[src/rtl/mem_port_arbiter_if.sv]
// Bundle of the arbiter's fetch, data and memory-side signals.
// master: the environment (core fetch/LSU plus the memory slave); slave: the arbiter.
interface mem_port_arbiter_if #(
    parameter int unsigned AW = 64,
    parameter int unsigned DW = 64
);
    // Instruction fetch side
    logic          if_req;
    logic [AW-1:0] if_addr;
    logic          if_gnt;
    logic          if_rvalid;
    logic [DW-1:0] if_rdata;
    logic          if_err;

    // Load/store side
    logic          d_req;
    logic          d_we;
    logic [AW-1:0] d_addr;
    logic [DW-1:0] d_wdata;
    logic [1:0]    d_size;
    logic          d_gnt;
    logic          d_rvalid;
    logic [DW-1:0] d_rdata;
    logic          d_err;

    // Memory side
    logic          mem_req;
    logic          mem_we;
    logic [AW-1:0] mem_addr;
    logic [DW-1:0] mem_wdata;
    logic [1:0]    mem_size;
    logic          mem_gnt;
    logic          mem_rvalid;
    logic [DW-1:0] mem_rdata;

    modport master (
        output if_req, if_addr,
        output d_req, d_we, d_addr, d_wdata, d_size,
        output mem_gnt, mem_rvalid, mem_rdata,
        input  if_gnt, if_rvalid, if_rdata, if_err,
        input  d_gnt, d_rvalid, d_rdata, d_err,
        input  mem_req, mem_we, mem_addr, mem_wdata, mem_size
    );

    modport slave (
        input  if_req, if_addr,
        input  d_req, d_we, d_addr, d_wdata, d_size,
        input  mem_gnt, mem_rvalid, mem_rdata,
        output if_gnt, if_rvalid, if_rdata, if_err,
        output d_gnt, d_rvalid, d_rdata, d_err,
        output mem_req, mem_we, mem_addr, mem_wdata, mem_size
    );
endinterface

[src/rtl/mem_port_arbiter.sv]
// Shares one memory port between instruction fetch and the load/store unit.
// One outstanding transaction, D-priority with an IF anti-starvation limit,
// and a response timeout so a dead slave cannot hang the core.
// Memory requests and responses pass through combinationally (zero added latency),
// so outputs are decoded from state and inputs and forced to 0 while rst_n is low.
module mem_port_arbiter #(
    parameter int unsigned AW          = 64,
    parameter int unsigned DW          = 64,
    parameter int unsigned MAX_DSTREAK = 4,
    parameter int unsigned TIMEOUT_CYC = 255
) (
    input  logic               clk,
    input  logic               rst_n,
    mem_port_arbiter_if.slave  bus
);

    localparam int unsigned SW = (MAX_DSTREAK < 1) ? 1 : $clog2(MAX_DSTREAK + 1);
    localparam int unsigned TW = (TIMEOUT_CYC < 2) ? 1 : $clog2(TIMEOUT_CYC);
    localparam logic [SW-1:0] STREAK_MAX = SW'(MAX_DSTREAK);
    localparam logic [TW-1:0] TIMER_LAST = TW'((TIMEOUT_CYC == 0) ? 0 : TIMEOUT_CYC - 1);
    // Fetches always use the full bus width
    localparam logic [1:0] IF_SIZE = 2'd3;

    typedef enum logic [1:0] {
        S_IDLE,
        S_REQ,
        S_WAIT,
        S_DRAIN
    } state_t;

    state_t        r_state;
    logic          r_sel;       // owner: 1 = D, 0 = IF
    logic          r_we;        // owner's transaction is a store
    logic [SW-1:0] r_dstreak;
    logic [TW-1:0] r_timer;

    state_t        w_next;
    logic          w_any;
    logic          w_win_d;
    logic          w_own_d;
    logic          w_timeout;
    logic          w_mem_req;
    logic          w_mem_we;
    logic [AW-1:0] w_mem_addr;
    logic [DW-1:0] w_mem_wdata;
    logic [1:0]    w_mem_size;
    logic          w_gnt;
    logic          w_rvalid;
    logic          w_err;
    logic [DW-1:0] w_rdata;

    assign w_any     = bus.if_req | bus.d_req;
    assign w_win_d   = bus.d_req & ~(bus.if_req & (r_dstreak == STREAK_MAX));
    assign w_timeout = (TIMEOUT_CYC != 0) && (r_timer == TIMER_LAST);

    // State register
    always_ff @(posedge clk or negedge rst_n) begin
        if (!rst_n) begin
            r_state <= S_IDLE;
        end else begin
            r_state <= w_next;
        end
    end

    // Latch owner at arbitration and track the consecutive-D streak
    always_ff @(posedge clk or negedge rst_n) begin
        if (!rst_n) begin
            r_sel     <= 1'b0;
            r_we      <= 1'b0;
            r_dstreak <= '0;
        end else if (r_state == S_IDLE && w_any) begin
            r_sel <= w_win_d;
            r_we  <= w_win_d & bus.d_we;
            if (!w_win_d) begin
                r_dstreak <= '0;
            end else if (r_dstreak != STREAK_MAX) begin
                r_dstreak <= r_dstreak + 1'b1;
            end
        end
    end

    // Response timer: restarts on every state change, counts in WAIT and DRAIN
    always_ff @(posedge clk or negedge rst_n) begin
        if (!rst_n) begin
            r_timer <= '0;
        end else if (w_next != r_state) begin
            r_timer <= '0;
        end else if (r_state == S_WAIT || r_state == S_DRAIN) begin
            r_timer <= r_timer + 1'b1;
        end
    end

    // Next state and owner-relative handshake decode
    always_comb begin
        w_next      = r_state;
        w_own_d     = r_sel;
        w_mem_req   = 1'b0;
        w_mem_we    = 1'b0;
        w_mem_addr  = '0;
        w_mem_wdata = '0;
        w_mem_size  = 2'd0;
        w_gnt       = 1'b0;
        w_rvalid    = 1'b0;
        w_err       = 1'b0;
        w_rdata     = '0;

        case (r_state)
            S_IDLE: begin
                w_own_d = w_win_d;
                if (w_any) begin
                    w_mem_req = 1'b1;
                    w_gnt     = bus.mem_gnt;
                    w_next    = bus.mem_gnt ? S_WAIT : S_REQ;
                end
            end
            S_REQ: begin
                w_mem_req = 1'b1;
                if (bus.mem_gnt) begin
                    w_gnt  = 1'b1;
                    w_next = S_WAIT;
                end
            end
            S_WAIT: begin
                if (bus.mem_rvalid) begin
                    w_rvalid = 1'b1;
                    w_rdata  = r_we ? '0 : bus.mem_rdata;
                    w_next   = S_IDLE;
                end else if (w_timeout) begin
                    w_rvalid = 1'b1;
                    w_err    = 1'b1;
                    w_next   = S_DRAIN;
                end
            end
            S_DRAIN: begin
                // The late response of the abandoned transaction is swallowed here
                if (bus.mem_rvalid || w_timeout) begin
                    w_next = S_IDLE;
                end
            end
            default: begin
                w_next = S_IDLE;
            end
        endcase

        if (w_mem_req) begin
            w_mem_we    = w_own_d & bus.d_we;
            w_mem_addr  = w_own_d ? bus.d_addr : bus.if_addr;
            w_mem_wdata = w_own_d ? bus.d_wdata : '0;
            w_mem_size  = w_own_d ? bus.d_size : IF_SIZE;
        end
    end

    // Route to the owner; everything reads 0 while reset is asserted
    assign bus.mem_req   = rst_n & w_mem_req;
    assign bus.mem_we    = rst_n & w_mem_we;
    assign bus.mem_addr  = rst_n ? w_mem_addr : '0;
    assign bus.mem_wdata = rst_n ? w_mem_wdata : '0;
    assign bus.mem_size  = rst_n ? w_mem_size : 2'd0;

    assign bus.if_gnt    = rst_n & w_gnt & ~w_own_d;
    assign bus.if_rvalid = rst_n & w_rvalid & ~w_own_d;
    assign bus.if_err    = rst_n & w_err & ~w_own_d;
    assign bus.if_rdata  = (rst_n && !w_own_d) ? w_rdata : '0;

    assign bus.d_gnt     = rst_n & w_gnt & w_own_d;
    assign bus.d_rvalid  = rst_n & w_rvalid & w_own_d;
    assign bus.d_err     = rst_n & w_err & w_own_d;
    assign bus.d_rdata   = (rst_n && w_own_d) ? w_rdata : '0;

endmodule

[src/flat_wrapper.sv]
// flat-port wrapper written by rule: the top's interface ports become plain ports
module mem_port_arbiter_flat 
#(
    parameter int unsigned AW          = 64,
    parameter int unsigned DW          = 64,
    parameter int unsigned MAX_DSTREAK = 4,
    parameter int unsigned TIMEOUT_CYC = 255
)
  (clk, rst_n, bus_if_req, bus_if_addr, bus_d_req, bus_d_we, bus_d_addr, bus_d_wdata, bus_d_size, bus_mem_gnt, bus_mem_rvalid, bus_mem_rdata, bus_if_gnt, bus_if_rvalid, bus_if_rdata, bus_if_err, bus_d_gnt, bus_d_rvalid, bus_d_rdata, bus_d_err, bus_mem_req, bus_mem_we, bus_mem_addr, bus_mem_wdata, bus_mem_size);
  mem_port_arbiter_if #(.AW(AW), .DW(DW)) bus_i ();
  input  logic clk;
  input  logic rst_n;
  input wire logic [$bits(bus_i.if_req)-1:0] bus_if_req;
  input wire logic [$bits(bus_i.if_addr)-1:0] bus_if_addr;
  input wire logic [$bits(bus_i.d_req)-1:0] bus_d_req;
  input wire logic [$bits(bus_i.d_we)-1:0] bus_d_we;
  input wire logic [$bits(bus_i.d_addr)-1:0] bus_d_addr;
  input wire logic [$bits(bus_i.d_wdata)-1:0] bus_d_wdata;
  input wire logic [$bits(bus_i.d_size)-1:0] bus_d_size;
  input wire logic [$bits(bus_i.mem_gnt)-1:0] bus_mem_gnt;
  input wire logic [$bits(bus_i.mem_rvalid)-1:0] bus_mem_rvalid;
  input wire logic [$bits(bus_i.mem_rdata)-1:0] bus_mem_rdata;
  output wire logic [$bits(bus_i.if_gnt)-1:0] bus_if_gnt;
  output wire logic [$bits(bus_i.if_rvalid)-1:0] bus_if_rvalid;
  output wire logic [$bits(bus_i.if_rdata)-1:0] bus_if_rdata;
  output wire logic [$bits(bus_i.if_err)-1:0] bus_if_err;
  output wire logic [$bits(bus_i.d_gnt)-1:0] bus_d_gnt;
  output wire logic [$bits(bus_i.d_rvalid)-1:0] bus_d_rvalid;
  output wire logic [$bits(bus_i.d_rdata)-1:0] bus_d_rdata;
  output wire logic [$bits(bus_i.d_err)-1:0] bus_d_err;
  output wire logic [$bits(bus_i.mem_req)-1:0] bus_mem_req;
  output wire logic [$bits(bus_i.mem_we)-1:0] bus_mem_we;
  output wire logic [$bits(bus_i.mem_addr)-1:0] bus_mem_addr;
  output wire logic [$bits(bus_i.mem_wdata)-1:0] bus_mem_wdata;
  output wire logic [$bits(bus_i.mem_size)-1:0] bus_mem_size;
  assign bus_i.if_req = bus_if_req;
  assign bus_i.if_addr = bus_if_addr;
  assign bus_i.d_req = bus_d_req;
  assign bus_i.d_we = bus_d_we;
  assign bus_i.d_addr = bus_d_addr;
  assign bus_i.d_wdata = bus_d_wdata;
  assign bus_i.d_size = bus_d_size;
  assign bus_i.mem_gnt = bus_mem_gnt;
  assign bus_i.mem_rvalid = bus_mem_rvalid;
  assign bus_i.mem_rdata = bus_mem_rdata;
  assign bus_if_gnt = bus_i.if_gnt;
  assign bus_if_rvalid = bus_i.if_rvalid;
  assign bus_if_rdata = bus_i.if_rdata;
  assign bus_if_err = bus_i.if_err;
  assign bus_d_gnt = bus_i.d_gnt;
  assign bus_d_rvalid = bus_i.d_rvalid;
  assign bus_d_rdata = bus_i.d_rdata;
  assign bus_d_err = bus_i.d_err;
  assign bus_mem_req = bus_i.mem_req;
  assign bus_mem_we = bus_i.mem_we;
  assign bus_mem_addr = bus_i.mem_addr;
  assign bus_mem_wdata = bus_i.mem_wdata;
  assign bus_mem_size = bus_i.mem_size;
  mem_port_arbiter #(.AW(AW), .DW(DW), .MAX_DSTREAK(MAX_DSTREAK), .TIMEOUT_CYC(TIMEOUT_CYC)) u_core (.clk(clk), .rst_n(rst_n), .bus(bus_i));
endmodule
[config.mk]
export PLATFORM = ihp-sg13g2
export DESIGN_NAME = mem_port_arbiter_flat
export DESIGN_NICKNAME = d
export VERILOG_FILES = /design/src/rtl/mem_port_arbiter_if.sv /design/src/rtl/mem_port_arbiter.sv /design/src/flat_wrapper.sv
export SDC_FILE = /design/constraint.sdc
export NUM_CORES = 1
export LEC_CHECK = 0
export ABC_AREA = 1
export BUFFER_PORTS_ARGS = -buffer_cell sg13g2_buf_4
export CELL_PAD_IN_SITES_DETAIL_PLACEMENT = 1
export CELL_PAD_IN_SITES_GLOBAL_PLACEMENT = 1
export CORE_UTILIZATION = 23
export DETAILED_ROUTE_END_ITERATION = 16
export PLACE_DENSITY = 0.87
export SETUP_SLACK_MARGIN = 0.05
export SYNTH_ARGS = -nofsm -noshare
export SYNTH_HDL_FRONTEND = slang
export SYNTH_SLANG_ARGS = --single-unit
[constraint.sdc]
create_clock -name clk -period 1.49 [get_ports clk]
set_input_delay 0.0745 -clock clk [delete_from_list [all_inputs] [get_ports clk]]
set_output_delay 0.0745 -clock clk [all_outputs]
set_load 0.01 [all_outputs]
==> reports/summary.log, run 1 <==
INFO  status         run_status=finished clean
INFO  global_routing globalRouteTotalUtil=0.127
INFO  floorplan      chipHeight=211um
INFO  clocking       h-tree-depth=2
INFO  global_routing initial_antenna_violation_count=0
INFO  floorplan      dieArea=0.0444mm2
INFO  route          detail_route.iter0.violations=346
INFO  yosys          syn_inst=662
INFO  timing         min_period=1.45ns
INFO  placed_design  placement.io_buffers=530
INFO  yosys          post_synth_and_or_nand_nor_area_fraction=0.463
INFO  clocking       cts_tree=built
INFO  final_layout   fill_cells=2240
INFO  route          metal3_wirelength=19.1mm
INFO  clocking       number_of_buffers_created_by_cts=5
INFO  run            max-cap-violations=0
INFO  yosys          synth.yosys.warnings=1
INFO  floorplan      std_cell_rows=46
INFO  final_layout   area_delta_synth_final=136%
INFO  route          routed-via-count=7122
INFO  worst_setup_path top_delay_family_on_crit_path=simple AND/OR/NAND/NOR gates
INFO  route          drt-metal2-wl=26.4mm
INFO  timing         setup_ws=0.0393ns
INFO  yosys          synth_top_cells_by_area=nor4_1 13%, nor4_2 12%, and3_1 12%, inv_1 11%, dfrbpq_1 10%
INFO  timing         slew_headroom=0.897
INFO  yosys          synth.distinct_cells=26
INFO  power_and_ir_drop total_power=6.89mW
INFO  final_layout   mostFrequentLayoutCell=buf_4
INFO  yosys          xor_xnor_share_of_the_synthesized_area=0.0164
INFO  clocking       clock_tree.buffer_depth=2
INFO  clocking       post_cts_hold_buffer_count=0
INFO  worst_setup_path timing.critical_path.to_type=output port
INFO  timing         max_freq=689MHz
INFO  timing         final.period_utilization=0.974
INFO  worst_setup_path arrival_time_of_the_worst_setup_path=1.38ns
INFO  final_layout   post_route_cells_drive_above_1_share=0.590
INFO  yosys          synth_nets=927
INFO  placed_design  preCtsSetupSlack=0.0238ns
INFO  route          avg_vias_per_cell=5.59
INFO  route          routedWlPerCell=36.6um
INFO  global_routing grt-ovfl-total=0
INFO  timing         drv_fanout=0
INFO  route          drtPass1Iterations=4
INFO  worst_setup_path worstPathCellList=nor3_2 > a21oi_2 > nand2_2 > nand2_2 > inv_2 > nand2_2 > buf_1 > buf_1 > nor4_2 > buf_4
INFO  route          drc=0
INFO  final_layout   final_nets=1541
INFO  worst_setup_path crit_path_top_delay_cell=dfrbpq_2
INFO  worst_setup_path cp-start-kind=register
INFO  floorplan      start_util=0.233
INFO  yosys          sequential_to_total_area_share_from_yosys_stat=0.104
INFO  global_routing grt_start_max_net_pins=9
INFO  worst_setup_path setup.reg_to_reg.worst_slack=0.27ns
INFO  clocking       clkTransAtPathRegs=0.02ns
INFO  yosys          synth.largest_area_cell=nor4_1
INFO  final_layout   antennaDiodeCount=0
INFO  route          routed_wirelength=46.7mm
INFO  floorplan      die-width=211um
INFO  timing         finClkSkew=0.00176ns
INFO  final_layout   layout_common_cells=551 x buf_4, 145 x inv_1, 105 x nor4_2, 71 x buf_1
INFO  worst_setup_path worst_path_max_stage_delay=0.19ns
INFO  route          drt.antenna.violating_nets=0
INFO  route          metal4_wire_len=1.25mm
INFO  power_and_ir_drop vdd.ir_drop.worst=10.1mV
INFO  worst_hold_path hold_path.class=input pin to register
INFO  yosys          post_synth_mux_area_share=0
INFO  clocking       worst_skew_pair.late_latency=0.14ns
INFO  worst_setup_path path_buf_inv=4
INFO  yosys          synth.ff_latch_count=15
INFO  worst_setup_path cell_type_with_the_highest_occurrence_count_on_the_critical_path=nand2_2
INFO  yosys          syn_avg_cell_area=10.7um2
INFO  timing         timing_max_transition_violations_final=0
INFO  clocking       clkSinkCount=15
INFO  floorplan      ioPinCount=531
INFO  worst_setup_path critical_path_peak_fanout=4
INFO  power_and_ir_drop leakagePower=889nW
INFO  placed_design  dpl.hpwl=39.5mm
INFO  yosys          mappedNetlistArea=0.00710mm2
INFO  placed_design  gp_congestion=0.620
INFO  floorplan      core=0.0305mm2
INFO  power_and_ir_drop power.density=411mW/mm2
INFO  global_routing number_of_global_route_vias_before_repair=7120
INFO  timing         unrepaired_setup_endpoints_after_global_routing=true
INFO  yosys          main_combinational_cell_family_by_area_after_synthesis=simple AND/OR/NAND/NOR gates
INFO  timing         tightestPinTransition=0.257ns
INFO  yosys          netlist.area_leader.share=0.135
INFO  worst_setup_path timing.setup.critical_path_class=register to output port
INFO  clocking       cts_root_buffer_type=buf_8
INFO  yosys          fraction_of_the_mapped_netlist_area_in_compound_gates=0.182
INFO  timing         hold_viol_final=0
INFO  floorplan      tapcell.inserted=0
INFO  worst_setup_path worstPathRequired=1.42ns
INFO  global_routing grt_first_pass_wirelength=62.3mm
INFO  timing         setup_viol=0
final timing paths:
path / endpoint / from / cells after the start
max: bus_if_rdata[46] / u_core.r_dstreak[1]$_DFFE_PN0P_ / 10
min: u_core.r_we$_DFFE_PN0P_ / bus_d_we / 3
max reg2reg: u_core.r_timer[4]$_DFFE_PN0P_ / u_core.r_timer[4]$_DFFE_PN0P_ / 8
min reg2reg: u_core.r_we$_DFFE_PN0P_ / u_core.r_we$_DFFE_PN0P_ / 2
max in group asynchronous: u_core.r_timer[7]$_DFFE_PN0P_ / rst_n / 3
min in group asynchronous: u_core.r_timer[0]$_DFFE_PN0P_ / rst_n / 1
flip-flops by register name, indices dropped and copies added (netlist names):
register	flops
u_core.r_timer	8
u_core.r_dstreak	3
u_core.r_state	2
u_core.r_sel	1
u_core.r_we	1
what timing repair did:
action                     in CTS  in global routing
setup endpoints to repair     195                252
pin swaps                       3                  9
resized for setup              61                118
setup buffers                   4                  9
power by group:
part	switching [mW]	internal (mW)	total (mW)
Sequential	0.0554	0.699	0.755
Clock	0.125	0.248	0.374
Combinational	3.07	2.69	5.76
Total	3.25	3.64	6.89
worst reg2reg max path, delay by kind of cell (launching register included):
family	cells	stage delay [ns]
DFF	1	0.23
and+or+nand+nor	6	0.61
AOI/OAI and AO/OA	1	0.11
buffers and inverters	1	0.16
synthesized netlist by cell type, drive strengths merged:
| master | n |
|---|---|
| nand4 | 8 |
| nor2 | 14 |
| and3 | 65 |
| nor2b | 1 |
| nand3b | 1 |
| xor2 | 3 |
| nand3 | 15 |
| a21oi | 74 |
| nand2b | 2 |
| nand2 | 31 |
| nor3 | 2 |
| buf | 82 |
| nor4 | 128 |
| o21ai | 67 |
| dfrbpq | 15 |
| inv | 149 |
| xnor2 | 5 |
metrics by stage:
step | instance area, um2 | setup TNS, ns | cells | util | hold WS (ns)
finish | 16800 | 0 | 1275 | 0.551 | 0.112
global route | 16800 | -0.691 | 1275 | 0.551 | 0.115
CTS | 15800 | 0 | 1266 | 0.518 | 0.110
detailed placement | 15200 | 0 | 1256 | 0.500 | 0.261
global placement | 15200 | 0 | 1256 | 0.500 | 0.261
floorplan | 7100 | 0 | 662 | - | 0.172
metal layers:
| layer | GRT usage | vias up | share of wire |
|---|---|---|---|
| Metal4 | 0.00379 | 0 | 0.027 |
| Metal1 | - | 3523 | - |
| Metal2 | 0.334 | 3466 | 0.57 |
| Metal5 | 0 | - | 0 |
| Metal3 | 0.188 | 133 | 0.41 |
logic make-up after synthesis:
| kind of cell | after synthesis |
|---|---|
| buf+inv | 231 |
| simple gates | 267 |
| compound gates | 141 |
| xor+xnor | 8 |
| flops | 15 |
area by class of cell:
type	instances	area (um2)	area share
Clock inverter	1	5.44	0.000324
Timing Repair Buffer	689	9640	0.575
Inverter	149	831	0.0495
Sequential cell	15	742	0.0442
Clock buffer	5	118	0.00703
Multi-Input combinational cell	416	5440	0.324
Power figures use the tool's default switching activity.
==> inputs of run 2 (changes only) <==
--- a/config.mk
+++ b/config.mk
@@ -5,13 +5,13 @@
 export SDC_FILE = /design/constraint.sdc
 export NUM_CORES = 1
 export LEC_CHECK = 0
-export ABC_AREA = 1
+export ABC_AREA = 0
 export BUFFER_PORTS_ARGS = -buffer_cell sg13g2_buf_4
 export CELL_PAD_IN_SITES_DETAIL_PLACEMENT = 1
 export CELL_PAD_IN_SITES_GLOBAL_PLACEMENT = 1
-export CORE_UTILIZATION = 23
+export CORE_UTILIZATION = 27
 export DETAILED_ROUTE_END_ITERATION = 16
-export PLACE_DENSITY = 0.87
+export PLACE_DENSITY_LB_ADDON = 0.08
 export SETUP_SLACK_MARGIN = 0.05
 export SYNTH_ARGS = -nofsm -noshare
 export SYNTH_HDL_FRONTEND = slang
==> reports/summary.log, run 2 <==
INFO  final_layout   top_register_by_number_of_flip_flops=u_core.r_timer
INFO  worst_hold_path timing.hold.worst.start=bus_d_req
INFO  floorplan      die-width=209um
INFO  route          drtPass1Iterations=4
INFO  final_layout   final_nets=1508
INFO  worst_setup_path critical_path_peak_fanout=2
INFO  clocking       cts_root_buffer_type=buf_8
INFO  placed_design  dpl.hpwl=42.5mm
INFO  floorplan      start_util=0.278
INFO  worst_setup_path cp-start-kind=register
INFO  floorplan      dieArea=0.0438mm2
INFO  route          drt-metal2-wl=24.4mm
INFO  yosys          synth.largest_area_cell=and4_1
INFO  route          metal4_wire_len=1.51mm
INFO  timing         unrepaired_setup_endpoints_after_global_routing=true
INFO  worst_setup_path timing.critical_path.to_type=register
INFO  worst_setup_path r2r_start=u_core.r_dstreak[1]$_DFFE_PN0P_
INFO  floorplan      ioPinCount=531
INFO  global_routing globalRouteTotalUtil=0.136
INFO  worst_setup_path arrival_time_of_the_worst_setup_path=1.53ns
INFO  route          avg_vias_per_cell=5.74
INFO  timing         hold_viol_final=0
INFO  timing         fin_setup_tns=-0.0249ns
INFO  global_routing grt_start_max_net_pins=9
INFO  timing         slew_headroom=0.862
INFO  route          routedWlPerCell=39.6um
INFO  yosys          netlist_top_cells_count=129 x and2_1, 129 x and4_1, 66 x mux2_1
INFO  timing         tightestPinTransition=0.346ns
INFO  route          drc=0
INFO  floorplan      tapcell.inserted=0
INFO  yosys          synth_top_cells_by_area=and4_1 23%, mux2_1 15%, and2_1 14%, and3_1 10%, dfrbpq_1 9.0%
INFO  clocking       worst_skew_pair.late_latency=0.14ns
INFO  final_layout   sequential_cell_area=742um2
INFO  run            max-cap-violations=0
INFO  clocking       clkTransAtPathRegs=0.03ns
INFO  route          metal3_wirelength=23.3mm
INFO  timing         setup_viol=1
INFO  route          routed-via-count=7134
INFO  route          drt.antenna.violating_nets=0
INFO  final_layout   antennaDiodeCount=0
INFO  status         violated_checks=negative setup slack
INFO  power_and_ir_drop vdd.ir_drop.worst=5.69mV
INFO  power_and_ir_drop total_power=5.46mW
INFO  yosys          sequential_to_total_area_share_from_yosys_stat=0.0895
INFO  placed_design  placement.io_buffers=530
INFO  floorplan      std_cell_rows=45
INFO  final_layout   largest_register_ff_count=8
INFO  clocking       cts_tree=built
INFO  floorplan      core=0.0296mm2
INFO  global_routing number_of_global_route_vias_before_repair=7203
INFO  power_and_ir_drop leakagePower=838nW
INFO  status         run_status=finished, violations left
INFO  yosys          syn_inst=604
INFO  final_layout   layout_top_registers=u_core.r_timer (8), u_core.r_dstreak (3), u_core.r_state (2)
INFO  clocking       post_cts_hold_buffer_count=0
INFO  worst_setup_path worstPathRequired=1.50ns
INFO  yosys          synth_nets=869
INFO  final_layout   multi_input_area=0.00602mm2
INFO  clocking       h-tree-depth=2
INFO  timing         min_period=1.51ns
INFO  worst_setup_path setup.reg_to_reg.worst_slack=-0.02ns
INFO  final_layout   layout_common_cells=484 x buf_4, 129 x and2_1, 128 x and4_1, 102 x buf_8, 98 x buf_1
INFO  route          routed_wirelength=49.2mm
INFO  clocking       clkSinkCount=15
INFO  final_layout   area_delta_synth_final=117%
INFO  global_routing initial_antenna_violation_count=0
INFO  timing         setup_ws=-0.0249ns
INFO  placed_design  preCtsSetupSlack=0.0156ns
INFO  yosys          synth.ff_latch_count=15
INFO  yosys          syn_avg_cell_area=13.6um2
INFO  floorplan      chipHeight=209um
INFO  clocking       clock_tree.buffer_depth=2
INFO  timing         final.period_utilization=1.02
INFO  yosys          mappedNetlistArea=0.00821mm2
INFO  power_and_ir_drop power.density=307mW/mm2
INFO  global_routing grt-ovfl-total=0
INFO  placed_design  gp_congestion=0.687
INFO  timing         max_freq=660MHz
INFO  clocking       number_of_buffers_created_by_cts=5
INFO  timing         drv_fanout=0
INFO  yosys          dominantRegCellSynth=dfrbpq_1
INFO  yosys          synth.yosys.warnings=1
INFO  worst_setup_path timing.critical_path.from=u_core.r_dstreak[1]$_DFFE_PN0P_
INFO  worst_hold_path hold_path.class=input pin to register
INFO  global_routing grt_first_pass_wirelength=65.4mm
INFO  route          detail_route.iter0.violations=424
INFO  final_layout   mostFrequentLayoutCell=buf_4
INFO  final_layout   post_route_cells_drive_above_1_share=0.521
INFO  yosys          netlist.area_leader.share=0.228
INFO  timing         timing_max_transition_violations_final=0
INFO  timing         finClkSkew=0.00420ns
INFO  yosys          synth.distinct_cells=28
INFO  worst_setup_path timing.setup.critical_path_class=register to register
INFO  final_layout   fill_cells=2016
-- run 2: timing repair --
item | 4_1_cts | 5_1_grt
endpoints found under the setup margin | 235 | 236
setup buffers | 20 | 32
resized for setup | 34 | 163
pin swaps | 5 | 59
-- run 2: cell type report --
type | count | area share
Clock inverter | 1 | 0.000306
Clock buffer | 5 | 0.00664
Multi-Input combinational cell | 487 | 0.339
Timing Repair Buffer | 722 | 0.608
Sequential cell | 15 | 0.0418
Inverter | 12 | 0.00419
-- run 2: path summary, 6_finish.rpt --
check                                                  end  depth (start not counted)
min reg2reg                  u_core.r_timer[7]$_DFFE_PN0P_                          2
min                        u_core.r_dstreak[0]$_DFFE_PN0P_                          3
max                        u_core.r_dstreak[0]$_DFFE_PN0P_                         16
min in group asynchronous  u_core.r_dstreak[1]$_DFFE_PN0P_                          2
max reg2reg                u_core.r_dstreak[0]$_DFFE_PN0P_                         16
max in group asynchronous    u_core.r_timer[4]$_DFFE_PN0P_                          3
-- run 2: worst max-delay path, stage by stage (launching register included) --
cell      delay (ns)
dfrbpq_2        0.19
nand2b_2        0.10
buf_1           0.08
buf_1           0.08
buf_1           0.08
buf_1           0.08
buf_1           0.07
buf_1           0.06
buf_1           0.06
buf_1           0.07
buf_1           0.06
buf_1           0.07
buf_1           0.06
buf_1           0.06
buf_1           0.07
nand3_1         0.09
o21ai_1         0.11
-- run 2: cell families after synthesis --
family          count (synthesis)  share of synthesized area
buf+inv                       102                      0.182
simple gates                  386                      0.540
compound gates                 35                     0.0422
flops                          15                     0.0895
mux                            66                      0.146
-- run 2: metal layers --
metal,global-route usage,vias to the layer above,share of wire
Metal5,0,-,0
Metal1,-,3485,-
Metal3,0.231,172,0.47
Metal4,0.00381,0,0.031
Metal2,0.320,3477,0.50
-- run 2: metrics by stage --
stage | instances | util | instance area [um2] | hold slack [ns]
global route | 1242 | 0.601 | 17800 | 0.175
global placement | 1183 | 0.536 | 15800 | 0.300
finish | 1242 | 0.601 | 17800 | 0.165
floorplan | 604 | - | 8210 | 0.172
CTS | 1213 | 0.550 | 16300 | 0.159
detailed placement | 1187 | 0.537 | 15900 | 0.306
-- run 2: where the power goes --
group	total, mW	internal, mW	switching [mW]
Clock	0.379	0.249	0.130
Combinational	4.38	2.67	1.71
Sequential	0.698	0.646	0.0517
